## config.mk

```make
export PLATFORM = asap7
export DESIGN_NAME = echo_request_input
export DESIGN_NICKNAME = d
export VERILOG_FILES = /design/src/rtl/echo_req_pkg.sv /design/src/rtl/req_fifo2.sv /design/src/rtl/echo_request_input.sv
export SDC_FILE = /design/constraint.sdc
export NUM_CORES = 1
export LEC_CHECK = 0
export BUFFER_PORTS_ARGS = -buffer_cell BUFx3_ASAP7_75t_R
export CAP_MARGIN = 40
export CORE_AREA = 2 2 16.4 19.4
export CORNER = BC
export CTS_BUF_LIST = BUFx8_ASAP7_75t_R BUFx16f_ASAP7_75t_R
export CTS_CLUSTER_SIZE = 8
export DETAILED_ROUTE_END_ITERATION = 10
export DIE_AREA = 0 0 18.4 21.4
export GPL_TIMING_DRIVEN = 0
export SLEW_MARGIN = 20
export SYNTH_ARGS = -nofsm -noshare
export SYNTH_HDL_FRONTEND = slang
export SYNTH_SLANG_ARGS = --single-unit
```

## constraint.sdc

```tcl
# times in ps, capacitances in fF
create_clock -name CLK -period 220 [get_ports CLK]
set_input_delay 44 -clock CLK [delete_from_list [all_inputs] [get_ports CLK]]
set_output_delay 44 -clock CLK [all_outputs]
set_load 2 [all_outputs]
```

## src/rtl/echo_req_pkg.sv

```systemverilog
// Shared definitions for the echo request input path: header field
// positions, the say() method number and payload size, and FSM encoding.
package echo_req_pkg;

    localparam int HDR_METHOD_MSB = 31;
    localparam int HDR_METHOD_LSB = 16;
    localparam int HDR_LEN_MSB    = 15;
    localparam int HDR_LEN_LSB    = 0;

    localparam logic [15:0] METHOD_SAY    = 16'd0;
    localparam logic [15:0] SAY_SIZE_BITS = 16'd32;

    typedef enum logic [1:0] {
        ST_HDR  = 2'd0,
        ST_PAY  = 2'd1,
        ST_DROP = 2'd2
    } req_state_t;

    function automatic logic [15:0] hdr_method(input logic [31:0] word);
        return word[HDR_METHOD_MSB:HDR_METHOD_LSB];
    endfunction

    function automatic logic [15:0] hdr_len(input logic [31:0] word);
        return word[HDR_LEN_MSB:HDR_LEN_LSB];
    endfunction

endpackage

```

## src/rtl/req_fifo2.sv

```systemverilog
// Two-entry, 32-bit registered FIFO used as the say() output buffer.
// Head is always r_data0; a push and pop together on one entry keeps
// occupancy at one. Enqueue is refused while full, even if a pop is
// happening in the same cycle.
module req_fifo2 (
    input  logic        CLK,
    input  logic        RST_N,
    input  logic [31:0] enq_v,
    input  logic        EN_enq,
    output logic        RDY_enq,
    input  logic        EN_deq,
    output logic        RDY_deq,
    output logic [31:0] first,
    output logic        RDY_first
);

    logic [1:0]  r_count;
    logic [31:0] r_data0;
    logic [31:0] r_data1;
    logic        w_do_enq;
    logic        w_do_deq;

    assign RDY_enq   = (r_count != 2'd2);
    assign RDY_deq   = (r_count != 2'd0);
    assign RDY_first = (r_count != 2'd0);
    assign first     = r_data0;
    assign w_do_enq  = EN_enq & RDY_enq;
    assign w_do_deq  = EN_deq & RDY_deq;

    // Storage and occupancy update for push, pop, or both.
    always_ff @(posedge CLK or negedge RST_N) begin
        if (!RST_N) begin
            r_count <= 2'd0;
            r_data0 <= 32'd0;
            r_data1 <= 32'd0;
        end else begin
            case ({w_do_enq, w_do_deq})
                2'b10: begin
                    if (r_count == 2'd0) begin
                        r_data0 <= enq_v;
                    end else begin
                        r_data1 <= enq_v;
                    end
                    r_count <= r_count + 2'd1;
                end
                2'b01: begin
                    r_data0 <= r_data1;
                    r_count <= r_count - 2'd1;
                end
                2'b11: begin
                    if (r_count == 2'd1) begin
                        r_data0 <= enq_v;
                    end else begin
                        r_data0 <= r_data1;
                        r_data1 <= enq_v;
                    end
                end
                default: begin
                    r_count <= r_count;
                end
            endcase
        end
    end

endmodule

```

## src/rtl/echo_request_input.sv

```systemverilog
// Echo request input: parses the portal word stream into messages and
// turns method-0 (say) payloads into EN_say/say_v calls through a 2-entry
// buffer. Unknown, oversize or malformed messages are skipped.
// Optional feature: define ECHO_REQ_ERRCNT_EN to add the saturating
// err_count output counting erroneous headers.
module echo_request_input
    import echo_req_pkg::*;
#(
    parameter int MAX_LEN = 8
) (
    input  logic        CLK,
    input  logic        RST_N,
    input  logic [31:0] portalIfc_requests_0_enq_v,
    input  logic        EN_portalIfc_requests_0_enq,
    output logic        RDY_portalIfc_requests_0_enq,
    input  logic [15:0] portalIfc_messageSize_size_methodNumber,
    output logic [15:0] portalIfc_messageSize_size,
    output logic        RDY_portalIfc_messageSize_size,
    output logic [31:0] say_v,
    output logic        EN_say,
    input  logic        RDY_say
`ifdef ECHO_REQ_ERRCNT_EN
    ,
    output logic [15:0] err_count
`endif
);

    localparam logic [15:0] MAX_LEN_W = 16'(MAX_LEN);

    req_state_t  r_state;
    logic [15:0] r_drop_cnt;

    logic        w_rdy_enq;
    logic        w_enq_fire;
    logic [15:0] w_method;
    logic [15:0] w_len;
    logic        w_is_say;
    logic        w_fifo_enq;
    logic        w_fifo_rdy_enq;
    logic        w_fifo_rdy_deq;
    logic        w_fifo_rdy_first;
    logic [31:0] w_fifo_first;

    assign w_method   = hdr_method(portalIfc_requests_0_enq_v);
    assign w_len      = hdr_len(portalIfc_requests_0_enq_v);
    assign w_is_say   = (w_method == METHOD_SAY) && (w_len == 16'd1) && (w_len <= MAX_LEN_W);
    assign w_enq_fire = EN_portalIfc_requests_0_enq & w_rdy_enq;
    assign w_fifo_enq = w_enq_fire & (r_state == ST_PAY);

    // Input ready: only a say payload can be held off, and only by a full buffer.
    always_comb begin
        w_rdy_enq = 1'b1;
        case (r_state)
            ST_PAY:  w_rdy_enq = w_fifo_rdy_enq;
            ST_HDR:  w_rdy_enq = 1'b1;
            ST_DROP: w_rdy_enq = 1'b1;
            default: w_rdy_enq = 1'b1;
        endcase
    end

    assign RDY_portalIfc_requests_0_enq = w_rdy_enq;

    // Method size query is pure decode so it keeps working through reset.
    always_comb begin
        if (portalIfc_messageSize_size_methodNumber == METHOD_SAY) begin
            portalIfc_messageSize_size = SAY_SIZE_BITS;
        end else begin
            portalIfc_messageSize_size = 16'd0;
        end
    end

    assign RDY_portalIfc_messageSize_size = 1'b1;

    // Message framing FSM: header decode, say payload capture, discard count.
    always_ff @(posedge CLK or negedge RST_N) begin
        if (!RST_N) begin
            r_state    <= ST_HDR;
            r_drop_cnt <= 16'd0;
        end else if (w_enq_fire) begin
            case (r_state)
                ST_HDR: begin
                    if (w_len == 16'd0) begin
                        r_state <= ST_HDR;
                    end else if (w_is_say) begin
                        r_state <= ST_PAY;
                    end else begin
                        r_state    <= ST_DROP;
                        r_drop_cnt <= w_len;
                    end
                end
                ST_PAY: begin
                    r_state <= ST_HDR;
                end
                ST_DROP: begin
                    r_drop_cnt <= r_drop_cnt - 16'd1;
                    if (r_drop_cnt == 16'd1) begin
                        r_state <= ST_HDR;
                    end else begin
                        r_state <= ST_DROP;
                    end
                end
                default: begin
                    r_state    <= ST_HDR;
                    r_drop_cnt <= 16'd0;
                end
            endcase
        end else begin
            r_state <= r_state;
        end
    end

`ifdef ECHO_REQ_ERRCNT_EN
    logic        w_hdr_err;
    logic [15:0] r_err_count;

    // Any accepted header that is not a well-formed say call is an error.
    assign w_hdr_err = w_enq_fire & (r_state == ST_HDR) & ~w_is_say;

    // Saturating count of erroneous headers.
    always_ff @(posedge CLK or negedge RST_N) begin
        if (!RST_N) begin
            r_err_count <= 16'd0;
        end else if (w_hdr_err && (r_err_count != 16'hFFFF)) begin
            r_err_count <= r_err_count + 16'd1;
        end else begin
            r_err_count <= r_err_count;
        end
    end

    assign err_count = r_err_count;
`endif

    req_fifo2 u_out_fifo (
        .CLK       (CLK),
        .RST_N     (RST_N),
        .enq_v     (portalIfc_requests_0_enq_v),
        .EN_enq    (w_fifo_enq),
        .RDY_enq   (w_fifo_rdy_enq),
        .EN_deq    (EN_say),
        .RDY_deq   (w_fifo_rdy_deq),
        .first     (w_fifo_first),
        .RDY_first (w_fifo_rdy_first)
    );

    assign EN_say = w_fifo_rdy_first & w_fifo_rdy_deq & RDY_say;
    assign say_v  = w_fifo_first;

endmodule

```

==> results of run 1 <==
## cells in the final DEF (no fill, tap or decap), types with 15 or more instances in the layout
master,instances
AO21x1,101
BUFx2,49
BUFx3,91
DFFASRHQNx1,84
INVx1,78
NOR2x1,67
OA211x2,33
TIEHIx1,85
TIELOx1,15
## cell usage after synthesis (8+ instances only)
library cell	number
AO21x1	101
DFFASRHQNx1	84
INVx1	80
NOR2x1	67
BUFx2	50
OA211x2	33
AND2x2	12
AO32x1	12
AND3x1	11
NAND2x1	8
OA33x2	8
OAI22x1	8
OR4x1	8
## repair_timing
| action | 4_1_cts | 5_1_grt |
|---|---|---|
| cloned | 0 | 0 |
| setup endpoints to repair | 9 | 1 |
| setup buffers | 2 | 0 |
| resized for setup | 2 | 2 |
## per-layer routing
layer	GRT usage	vias to the layer above	share of wire
M7	0	-	0
M6	0	0	0
M5	0.0252	2	0.056
M4	0.0190	67	0.082
M3	0.109	322	0.47
M2	0.119	3109	0.39
M1	-	2171	-
## per-stage QoR
step | worst slack (ps) | total power, µW | TNS (ps)
2_1_floorplan | 13.2 | 2420 | 0
3_3_place_gp | -14.8 | 2780 | -121
3_5_place_dp | -13.8 | 2790 | -119
4_1_cts | 2.84 | 3230 | 0
5_1_grt | 0.0406 | 3330 | 0
6_report | 4.32 | 3210 | 0
## flip-flops by register name, indices dropped and copies added (netlist names)
register	flops
r_drop_cnt	16
u_out_fifo.r_count	2
r_state	2
u_out_fifo.r_data1	32
u_out_fifo.first	32
## kinds of logic (layout without fill, tap and decap cells)
logic type / count (synthesis) / count (layout) / share of synthesized area
and+or+nand+nor: 131 / 131 / 0.167
other: 2 / 100 / 0.00121
buffers and inverters: 136 / 241 / 0.109
DFF: 84 / 84 / 0.439
xor gates and xnor gates: 2 / 2 / 0.00442
AOI/OAI and AO/OA: 190 / 190 / 0.280
## worst max path at each step
stage | slack (ps) | cells after the start | start | to
3_5_place_dp | -14 | 7 | portalIfc_requests_0_enq_v[9] | r_drop_cnt[8]
2_1_floorplan | 13 | 6 | portalIfc_requests_0_enq_v[9] | r_drop_cnt[8]
4_1_cts | 3 | 5 | r_state[1] | RDY_portalIfc_requests_0_enq
6_report | 4 | 5 | r_state[1] | RDY_portalIfc_requests_0_enq
5_1_grt | 0.04 | 5 | r_state[1] | RDY_portalIfc_requests_0_enq
3_3_place_gp | -15 | 7 | portalIfc_requests_0_enq_v[9] | r_drop_cnt[8]
## critical path: stages (launching register included)
cell         delay (ps)
DFFASRHQNx1          43
BUFx6f               17
INVx2                 8
OR4x1                25
BUFx2                18
BUFx3                15
## power groups by stage
stage / combinational (µW) / clock (µW) / sequential, µW
finish: 1570 / 435 / 1210
global route: 1650 / 459 / 1230
CTS: 1580 / 442 / 1210
detailed placement: 1570 / 0 / 1220
global placement: 1560 / 0 / 1220
floorplan: 1220 / 0 / 1190
## final cells by class
class | instances | area, µm² | area share
multi-input combinational | 323 | 32.8 | 0.359
sequential | 84 | 31.8 | 0.349
timing repair buffer | 89 | 8.25 | 0.0904
buffer | 56 | 4.48 | 0.0490
tie | 100 | 4.37 | 0.0479
tap | 126 | 3.67 | 0.0402
inverter | 80 | 3.53 | 0.0386
clock buffer | 9 | 1.57 | 0.0172
clock inverter | 7 | 0.816 | 0.00894
==> metrics.yaml, run 1 <==
run_status:
  status: "completed"
cts:
  cts_tree: "done"
  cts_root_buffer: "BUFx8"
  path_clk_slew_ps: 15
  clkLatencyLatePin_ps: 42
  h-tree-depth: 3
  clk_path_buf_depth: 2
  numClockSinks: 84
  cts_hold_buf: 0
  numCtsBuffers: 9
run:
  drv_cap: 0
synth:
  async_flop_share: 1.00
  synth_top_area_cell: "DFFASRHQNx1"
  ys_seq_area_frac: 0.439
  ys_seq_elements: 84
  syn_area_um2: 72.6
  syn_avg_cell_area_um2: 0.133
  synth.distinct_cells: 36
  synthTopCellsByArea: "DFFASRHQNx1 (44%), AO21x1 (12%), NOR2x1 (8.1%), OA211x2 (5.3%), BUFx2 (5.0%)"
  yosys_most_used_dff: "DFFASRHQNx1"
  synth_top_cell_area_share: 0.439
  synth_cells: 545
  ys_warn_count: 1
cells_and_area:
  stdcell_count: 874
  n_fill_cell: 1287
  final_area_um2: 91.3
  drive_gt1_frac: 0.310
  final_nets: 795
  area_growth_pct: 25.8
  diodes: 0
  final_util: 0.375
place:
  dpl-instance-area_um2: 88.6
  gp_congestion: 0.588
  dp_hpwl_um: 1440
  dpl.cell_count: 856
  portBuffers: 85
setup_path:
  worstRegToRegCells: 7
  r2r-start: "u_out_fifo.r_count[1]"
  start_kind: "flip-flop"
  cp.arrival_ps: 172
  rr_endpoint: "u_out_fifo.first[27]"
  required_ps: 176
  crit_fanout: 10
  crit_type: "reg2out"
  ff2ff_setup_slack_ps: 8
  cp-end-kind: "output port"
grt:
  grt_max_degree: 37
  grt_pass1_wl_um: 2830
  grt_pass1_vias: 5167
  grt-ovfl-total: 0
  grtUsageTotal: 0.0556
die:
  die-area_um2: 394
  initial_core_util: 0.298
  fp.coreArea_um2: 243
  die_h_um: 21.4
  die_w_um: 18.4
  rows: 63
  ioPinCount: 103
timing:
  skew_ps: 2.92
  final_hold_viol_count: 0
  finalCritPeriodShare: 0.980
  finalSetupViolations: 0
  grt_setup_unrepaired: "no"
  fmax_mhz: 4640
  max-slew-margin-rel: 0.774
  slew_violations: 0
  worst_slew_pin_slew_ps: 72.3
  finalCriticalPeriod_ps: 216
  whs_ps: 2.69
route:
  via_per_inst: 6.49
  routed-wl-m4_um: 151
  totalWireLength_um: 1830
  via_count: 5671
  drt_pass1_iterations: 4
  wl_per_cell_um: 2.09
  drt-initial-drc-count: 135
  routedLengthm2_um: 716
  ant_nets: 0
  routed-wl-m3_um: 860
  drc: 0
min_path:
  min-delay-path-class: "in2async"
power_and_ir_drop:
  p_switching_uw: 1200
  intPower_uw: 2010
  clockPowerShare: 0.135
  ir_drop_v: 0.00712
  power.share.sequential: 0.376
  p_leak_uw: 0.0437
  sw_frac_of_total: 0.374
  pwr_density_cell_nw_per_um2: 35200
  p_comb_frac: 0.489
Note: power is estimated with default switching activity, not from simulation.
==> inputs of run 2 (changes only) <==
--- a/config.mk
+++ b/config.mk
@@ -7,12 +7,12 @@
 export LEC_CHECK = 0
 export BUFFER_PORTS_ARGS = -buffer_cell BUFx3_ASAP7_75t_R
 export CAP_MARGIN = 40
-export CORE_AREA = 2 2 16.4 19.4
+export CORE_AREA = 1 1 15.4 18.4
 export CORNER = BC
 export CTS_BUF_LIST = BUFx8_ASAP7_75t_R BUFx16f_ASAP7_75t_R
 export CTS_CLUSTER_SIZE = 8
 export DETAILED_ROUTE_END_ITERATION = 10
-export DIE_AREA = 0 0 18.4 21.4
+export DIE_AREA = 0 0 16.4 19.4
 export GPL_TIMING_DRIVEN = 0
 export SLEW_MARGIN = 20
 export SYNTH_ARGS = -nofsm -noshare
==> metrics.yaml, run 2 (synthesis results as in run 1) <==
timing:
  final_hold_viol_count: 0  # unchanged
  worst_slew_pin_slew_ps: 87.9  # +15.5 ps
  finalCriticalPeriod_ps: 214  # -1.94 ps
  whs_ps: 10.3  # +7.64 ps
  slew_violations: 0  # unchanged
  grt_setup_unrepaired: "no"
  skew_ps: 2.77  # -0.147 ps
  max-slew-margin-rel: 0.725  # -0.0485
  fmax_mhz: 4680  # +0.91%
  finalSetupViolations: 0  # unchanged
  finalCritPeriodShare: 0.972  # -0.00882
  worst_slack_ps: 6.26  # +1.94 ps
grt:
  grt_max_degree: 50  # +35%
  grt-ovfl-total: 0  # unchanged
  grtUsageTotal: 0.0643  # +0.00867
  grt_pass1_vias: 5173  # +0.12%
  grt_pass1_wl_um: 2620  # -7.3%
run_status:
  status: "completed"
setup_path:
  crit_type: "reg2out"
  cp-end-kind: "output port"
  start_kind: "flip-flop"
  path_buf_inv: 4  # unchanged
  path_delay_family: "buffers and inverters"
  slowest_delay_ps: 43  # about the same
  required_ps: 176  # about the same
  cp.arrival_ps: 170  # -2 ps
  path_cells: "BUFx6f > INVx1 > OR4x1 > BUFx2 > BUFx3"
  cpMaxStageDelayCell: "DFFASRHQNx1"
  crit_fanout: 6  # -4
power_and_ir_drop:
  p_leak_uw: 0.0437  # about the same
  pwr_density_cell_nw_per_um2: 35600  # +1.2%
  ir_drop_v: 0.00672  # -5.7%
  p_total_uw: 3250  # +1.0%
die:
  ioPinCount: 103  # unchanged
  fp.coreArea_um2: 248  # +2.0%
  die-area_um2: 318  # -19%
  die_w_um: 16.4  # -11%
  initial_core_util: 0.292  # -0.00576
  die_h_um: 19.4  # -9.3%
  rows: 64  # +1.6%
route:
  totalWireLength_um: 1680  # -8.2%
  drt-initial-drc-count: 127  # -5.9%
  wl_per_cell_um: 1.92  # -8.4%
  drt_pass1_iterations: 4  # unchanged
  ant_nets: 0  # unchanged
  via_per_inst: 6.48  # -0.14%
  via_count: 5676  # +0.088%
  drc: 0  # unchanged
cts:
  numClockSinks: 84  # unchanged
  cts_hold_buf: 0  # unchanged
  h-tree-depth: 3  # unchanged
  cts_root_buffer: "BUFx8"
  numCtsBuffers: 9  # unchanged
  clk_path_buf_depth: 2  # unchanged
  cts_tree: "done"
  path_clk_slew_ps: 14  # about the same
  clkLatencyLatePin_ps: 42  # about the same
cells_and_area:
  final_nets: 795  # unchanged
  drive_gt1_frac: 0.307  # -0.00267
  final_util: 0.367  # -0.00778
  diodes: 0  # unchanged
  area_growth_pct: 25.6
  layout_common_cells: "AO21x1 (101), BUFx3 (92), TIEHIx1 (85)"
  final_common_cell: "AO21x1"
run:
  drv_cap: 0  # unchanged
place:
  gp_congestion: 0.560  # -4.8%
  dp_hpwl_um: 1300  # -10%
  portBuffers: 85  # unchanged
  preCtsSetupSlack_ps: -15.3  # -1.54 ps
min_path:
  min-delay-path-class: "in2async"
[run 2: cell types whose count changed in the layout (fill, tap and decap cells not counted), sizes merged]
| cell | change |
|---|---|
| BUF | +3 |
| CKINVDC | -1 |
| INV | -2 |
[run 2: metrics by stage]
stage / setup TNS [ps] / instance area, µm² / cells
after global routing: 0 / 91.2 / 876
after CTS: 0 / 91.1 / 875
after global placement: -121 / 88.0 / 856
final: 0 / 91.2 / 876
after floorplan: 0 / 76.9 / 643
after detailed placement: -120 / 88.4 / 857
[run 2: layout make-up]
cell class                 instances  area, µm²
sequential                        84       31.8
multi-input combinational        323       32.8
inverter                          80       3.50
tap                              128       3.73
timing repair buffer              89       8.02
clock inverter                     4      0.365
fill                            1286        157
clock buffer                      12       2.10
tie                              100       4.37
buffer                            56       4.48
[run 2: power by group]
part | internal [µW] | switching, µW
logic | 833 | 726
clock network | 258 | 220
registers | 975 | 235
[run 2: metal layers]
metal,up-vias,GRT usage,wire length (µm),part of all wire
M3,325,0.130,828,0.49
M6,0,0,0,0
M4,63,0.0200,163,0.097
M1,2171,-,-,-
M7,-,0,0,0
M2,3117,0.141,619,0.37
M5,0,0.0229,69,0.041
[run 2: worst reg2reg max path: cells and delay by family, from the launching register on]
kind / cells / stage delay [ps]
flops: 1 / 55
compound gates: 2 / 35
simple gates: 3 / 105
[run 2: what timing repair did]
action,CTS,global route
resized for setup,2,0
endpoints found under the hold margin,0,0
pin swaps,0,0
endpoints found under the setup margin,9,1
setup buffers,2,1
[run 2: path summary, 6_finish.rpt]
| check | depth (start not counted) | end | slack, ps | from |
|---|---|---|---|---|
| min in group CLK | 2 | u_out_fifo.r_data1[26] | 16 | portalIfc_requests_0_enq_v[26] |
| setup / recovery | 5 | RDY_portalIfc_requests_0_enq | 6 | r_state[1] |
| hold reg to reg | 1 | r_drop_cnt[7] | 39 | r_drop_cnt[7] |
| hold / removal | 1 | u_out_fifo.first[26] | 10 | RST_N |
| max in group asynchronous | 2 | u_out_fifo.first[2] | 143 | RST_N |
| setup reg to reg | 5 | r_drop_cnt[15] | 13 | r_drop_cnt[4] |
==> inputs of run 3 (changes only) <==
--- a/config.mk
+++ b/config.mk
@@ -13,7 +13,7 @@
 export CTS_CLUSTER_SIZE = 8
 export DETAILED_ROUTE_END_ITERATION = 10
 export DIE_AREA = 0 0 16.4 19.4
-export GPL_TIMING_DRIVEN = 0
+export GPL_TIMING_DRIVEN = 1
 export SLEW_MARGIN = 20
 export SYNTH_ARGS = -nofsm -noshare
 export SYNTH_HDL_FRONTEND = slang
==> metrics.yaml, run 3 (synthesis results as in run 1) <==
power_and_ir_drop:
  p_leak_uw: 0.0431  # -1.3%
  sw_frac_of_total: 0.371  # +0.00753
  p_total_uw: 3210  # -1.3%
  clockPowerShare: 0.133  # -0.014
  ir_drop_v: 0.00626  # -6.9%
  p_comb_frac: 0.495  # +0.015
  pwr_density_cell_nw_per_um2: 35500  # -0.35%
  power.share.sequential: 0.372  # about the same
  intPower_uw: 2020  # -2.4%
  p_switching_uw: 1190  # +0.79%
cts:
  cts_tree: "done"
  clkLatencyLatePin_ps: 42  # about the same
  cts_hold_buf: 0  # unchanged
  path_clk_slew_ps: 13  # about the same
  clk_path_buf_depth: 2  # unchanged
  cts_root_buffer: "BUFx8"
  numClockSinks: 84  # unchanged
  h-tree-depth: 3  # unchanged
  numCtsBuffers: 9  # unchanged
timing:
  max-slew-margin-rel: 0.642  # -0.0832
  slew_violations: 0  # unchanged
  skew_ps: 3.47  # +0.697 ps
  setup_tns_ps: 0  # unchanged
  grt_setup_unrepaired: "no"
  finalCritPeriodShare: 0.975  # +0.00361
  final_hold_viol_count: 0  # unchanged
  fmax_mhz: 4660  # -0.37%
  finalSetupViolations: 0  # unchanged
  worst_slew_pin_slew_ps: 114  # +26.6 ps
  finalCriticalPeriod_ps: 215  # +0.793 ps
cells_and_area:
  layout_common_cells: "BUFx3 (124), AO21x1 (101), TIEHIx1 (85)"
  final_util: 0.364  # -0.00335
  drive_gt1_frac: 0.293  # -0.0146
  stdcell_count: 862  # -1.6%
  n_fill_cell: 1264  # -1.7%
  diodes: 0  # unchanged
  final_nets: 781  # -1.8%
  area_growth_pct: 24.4
  final_common_cell: "BUFx3"
setup_path:
  start_kind: "flip-flop"
  cpMaxStageDelayCell: "DFFASRHQNx1"
  path_delay_family: "buffers and inverters"
  path_cells: "INVx1 > BUFx4f > OR4x1 > BUFx3"
  path_buf_inv: 3  # -1
  ff2ff_setup_slack_ps: 8  # -5 ps
  cp-end-kind: "output port"
  r2r-start: "u_out_fifo.r_count[1]"
  crit_type: "reg2out"
  slowest_delay_ps: 45  # +2 ps
  required_ps: 176  # about the same
  cp.arrival_ps: 171  # about the same
  startpoint: "r_state[1]"
  crit_fanout: 11  # +5
  worstRegToRegCells: 6  # +1
  rr_endpoint: "u_out_fifo.first[6]"
die:
  rows: 64  # unchanged
  initial_core_util: 0.292  # unchanged
  die_w_um: 16.4  # unchanged
  ioPinCount: 103  # unchanged
  die_h_um: 19.4  # unchanged
  fp.coreArea_um2: 248  # unchanged
  die-area_um2: 318  # unchanged
route:
  wl_per_cell_um: 1.98  # +3.1%
  totalWireLength_um: 1710  # +1.4%
  drt-initial-drc-count: 157  # +24%
  via_count: 5724  # +0.85%
  routed-wl-m3_um: 817  # -1.3%
  ant_nets: 0  # unchanged
  drc: 0  # unchanged
  routed-wl-m4_um: 168  # +3.1%
  via_per_inst: 6.64  # +2.5%
  drt_pass1_iterations: 4  # unchanged
  routedLengthm2_um: 641  # +3.6%
place:
  portBuffers: 86  # +1.2%
  gp_congestion: 0.573  # +2.2%
  dpl.cell_count: 843  # -1.6%
  dp_hpwl_um: 1270  # -1.9%
min_path:
  min-delay-path-class: "in2async"
grt:
  grt-ovfl-total: 0  # unchanged
  grtUsageTotal: 0.0665  # +0.00220
  grt_pass1_vias: 5307  # +2.6%
  grt_pass1_wl_um: 2750  # +5.0%
  grt_max_degree: 39  # -22%
run:
  drv_cap: 0  # unchanged
run_status:
  status: "completed"
## run 3: cell types whose count changed in the layout (fill, tap and decap cells not counted), moves of 2 or more
cell | before | now
BUFx8 | 12 | 9
BUFx6f | 2 | 6
INVx1 | 80 | 82
BUFx3 | 92 | 124
BUFx2 | 49 | 0
## run 3: through the flow
step / cell area, µm² / hold slack, ps / worst slack [ps]
after floorplan: 76.9 / 27.1 / 13.2
after global placement: 87.9 / 38.9 / -5.82
after detailed placement: 87.9 / 39.1 / -9.47
after CTS: 90.2 / 8.20 / 0.0379
after global routing: 90.3 / 2.30 / 0.593
final: 90.3 / 5.02 / 5.46
## run 3: routing by layer
layer | vias up | GRT usage | part of all wire
M2 | 3145 | 0.153 | 0.38
M1 | 2143 | - | -
M4 | 67 | 0.0168 | 0.099
M6 | 0 | 0 | 0
M3 | 367 | 0.130 | 0.48
M7 | - | 0 | 0
M5 | 2 | 0.0254 | 0.045
## run 3: worst max path at each step
stage	endpoint	slack [ps]	cells after the start
final	RDY_portalIfc_requests_0_enq	5	4
after global routing	RDY_portalIfc_requests_0_enq	0.6	4
after CTS	RDY_portalIfc_requests_0_enq	0.04	4
after detailed placement	r_drop_cnt[2]	-9	6
after global placement	r_drop_cnt[2]	-6	6
after floorplan	r_drop_cnt[8]	13	6
## run 3: power groups by stage
stage	Clock, µW	Sequential, µW	Combinational, µW
final	425	1190	1590
after global placement	0	1210	1570
after detailed placement	0	1210	1580
after CTS	430	1190	1590
after global routing	446	1210	1670
after floorplan	0	1190	1220
## run 3: layout make-up
cell class	instances	area (µm²)	area share
multi-input combinational	323	32.9	0.365
sequential	84	31.8	0.352
timing repair buffer	131	11.8	0.131
tie	100	4.37	0.0484
tap	128	3.73	0.0413
inverter	80	3.50	0.0387
clock buffer	9	1.57	0.0174
clock inverter	7	0.539	0.00597
## run 3: repair_timing
action / 4_1_cts / 5_1_grt
setup endpoints to repair: 1 / 1
setup buffers: 2 / 1
pin swaps: 1 / 1
gates cloned: 0 / 0
gates resized for setup: 0 / 1
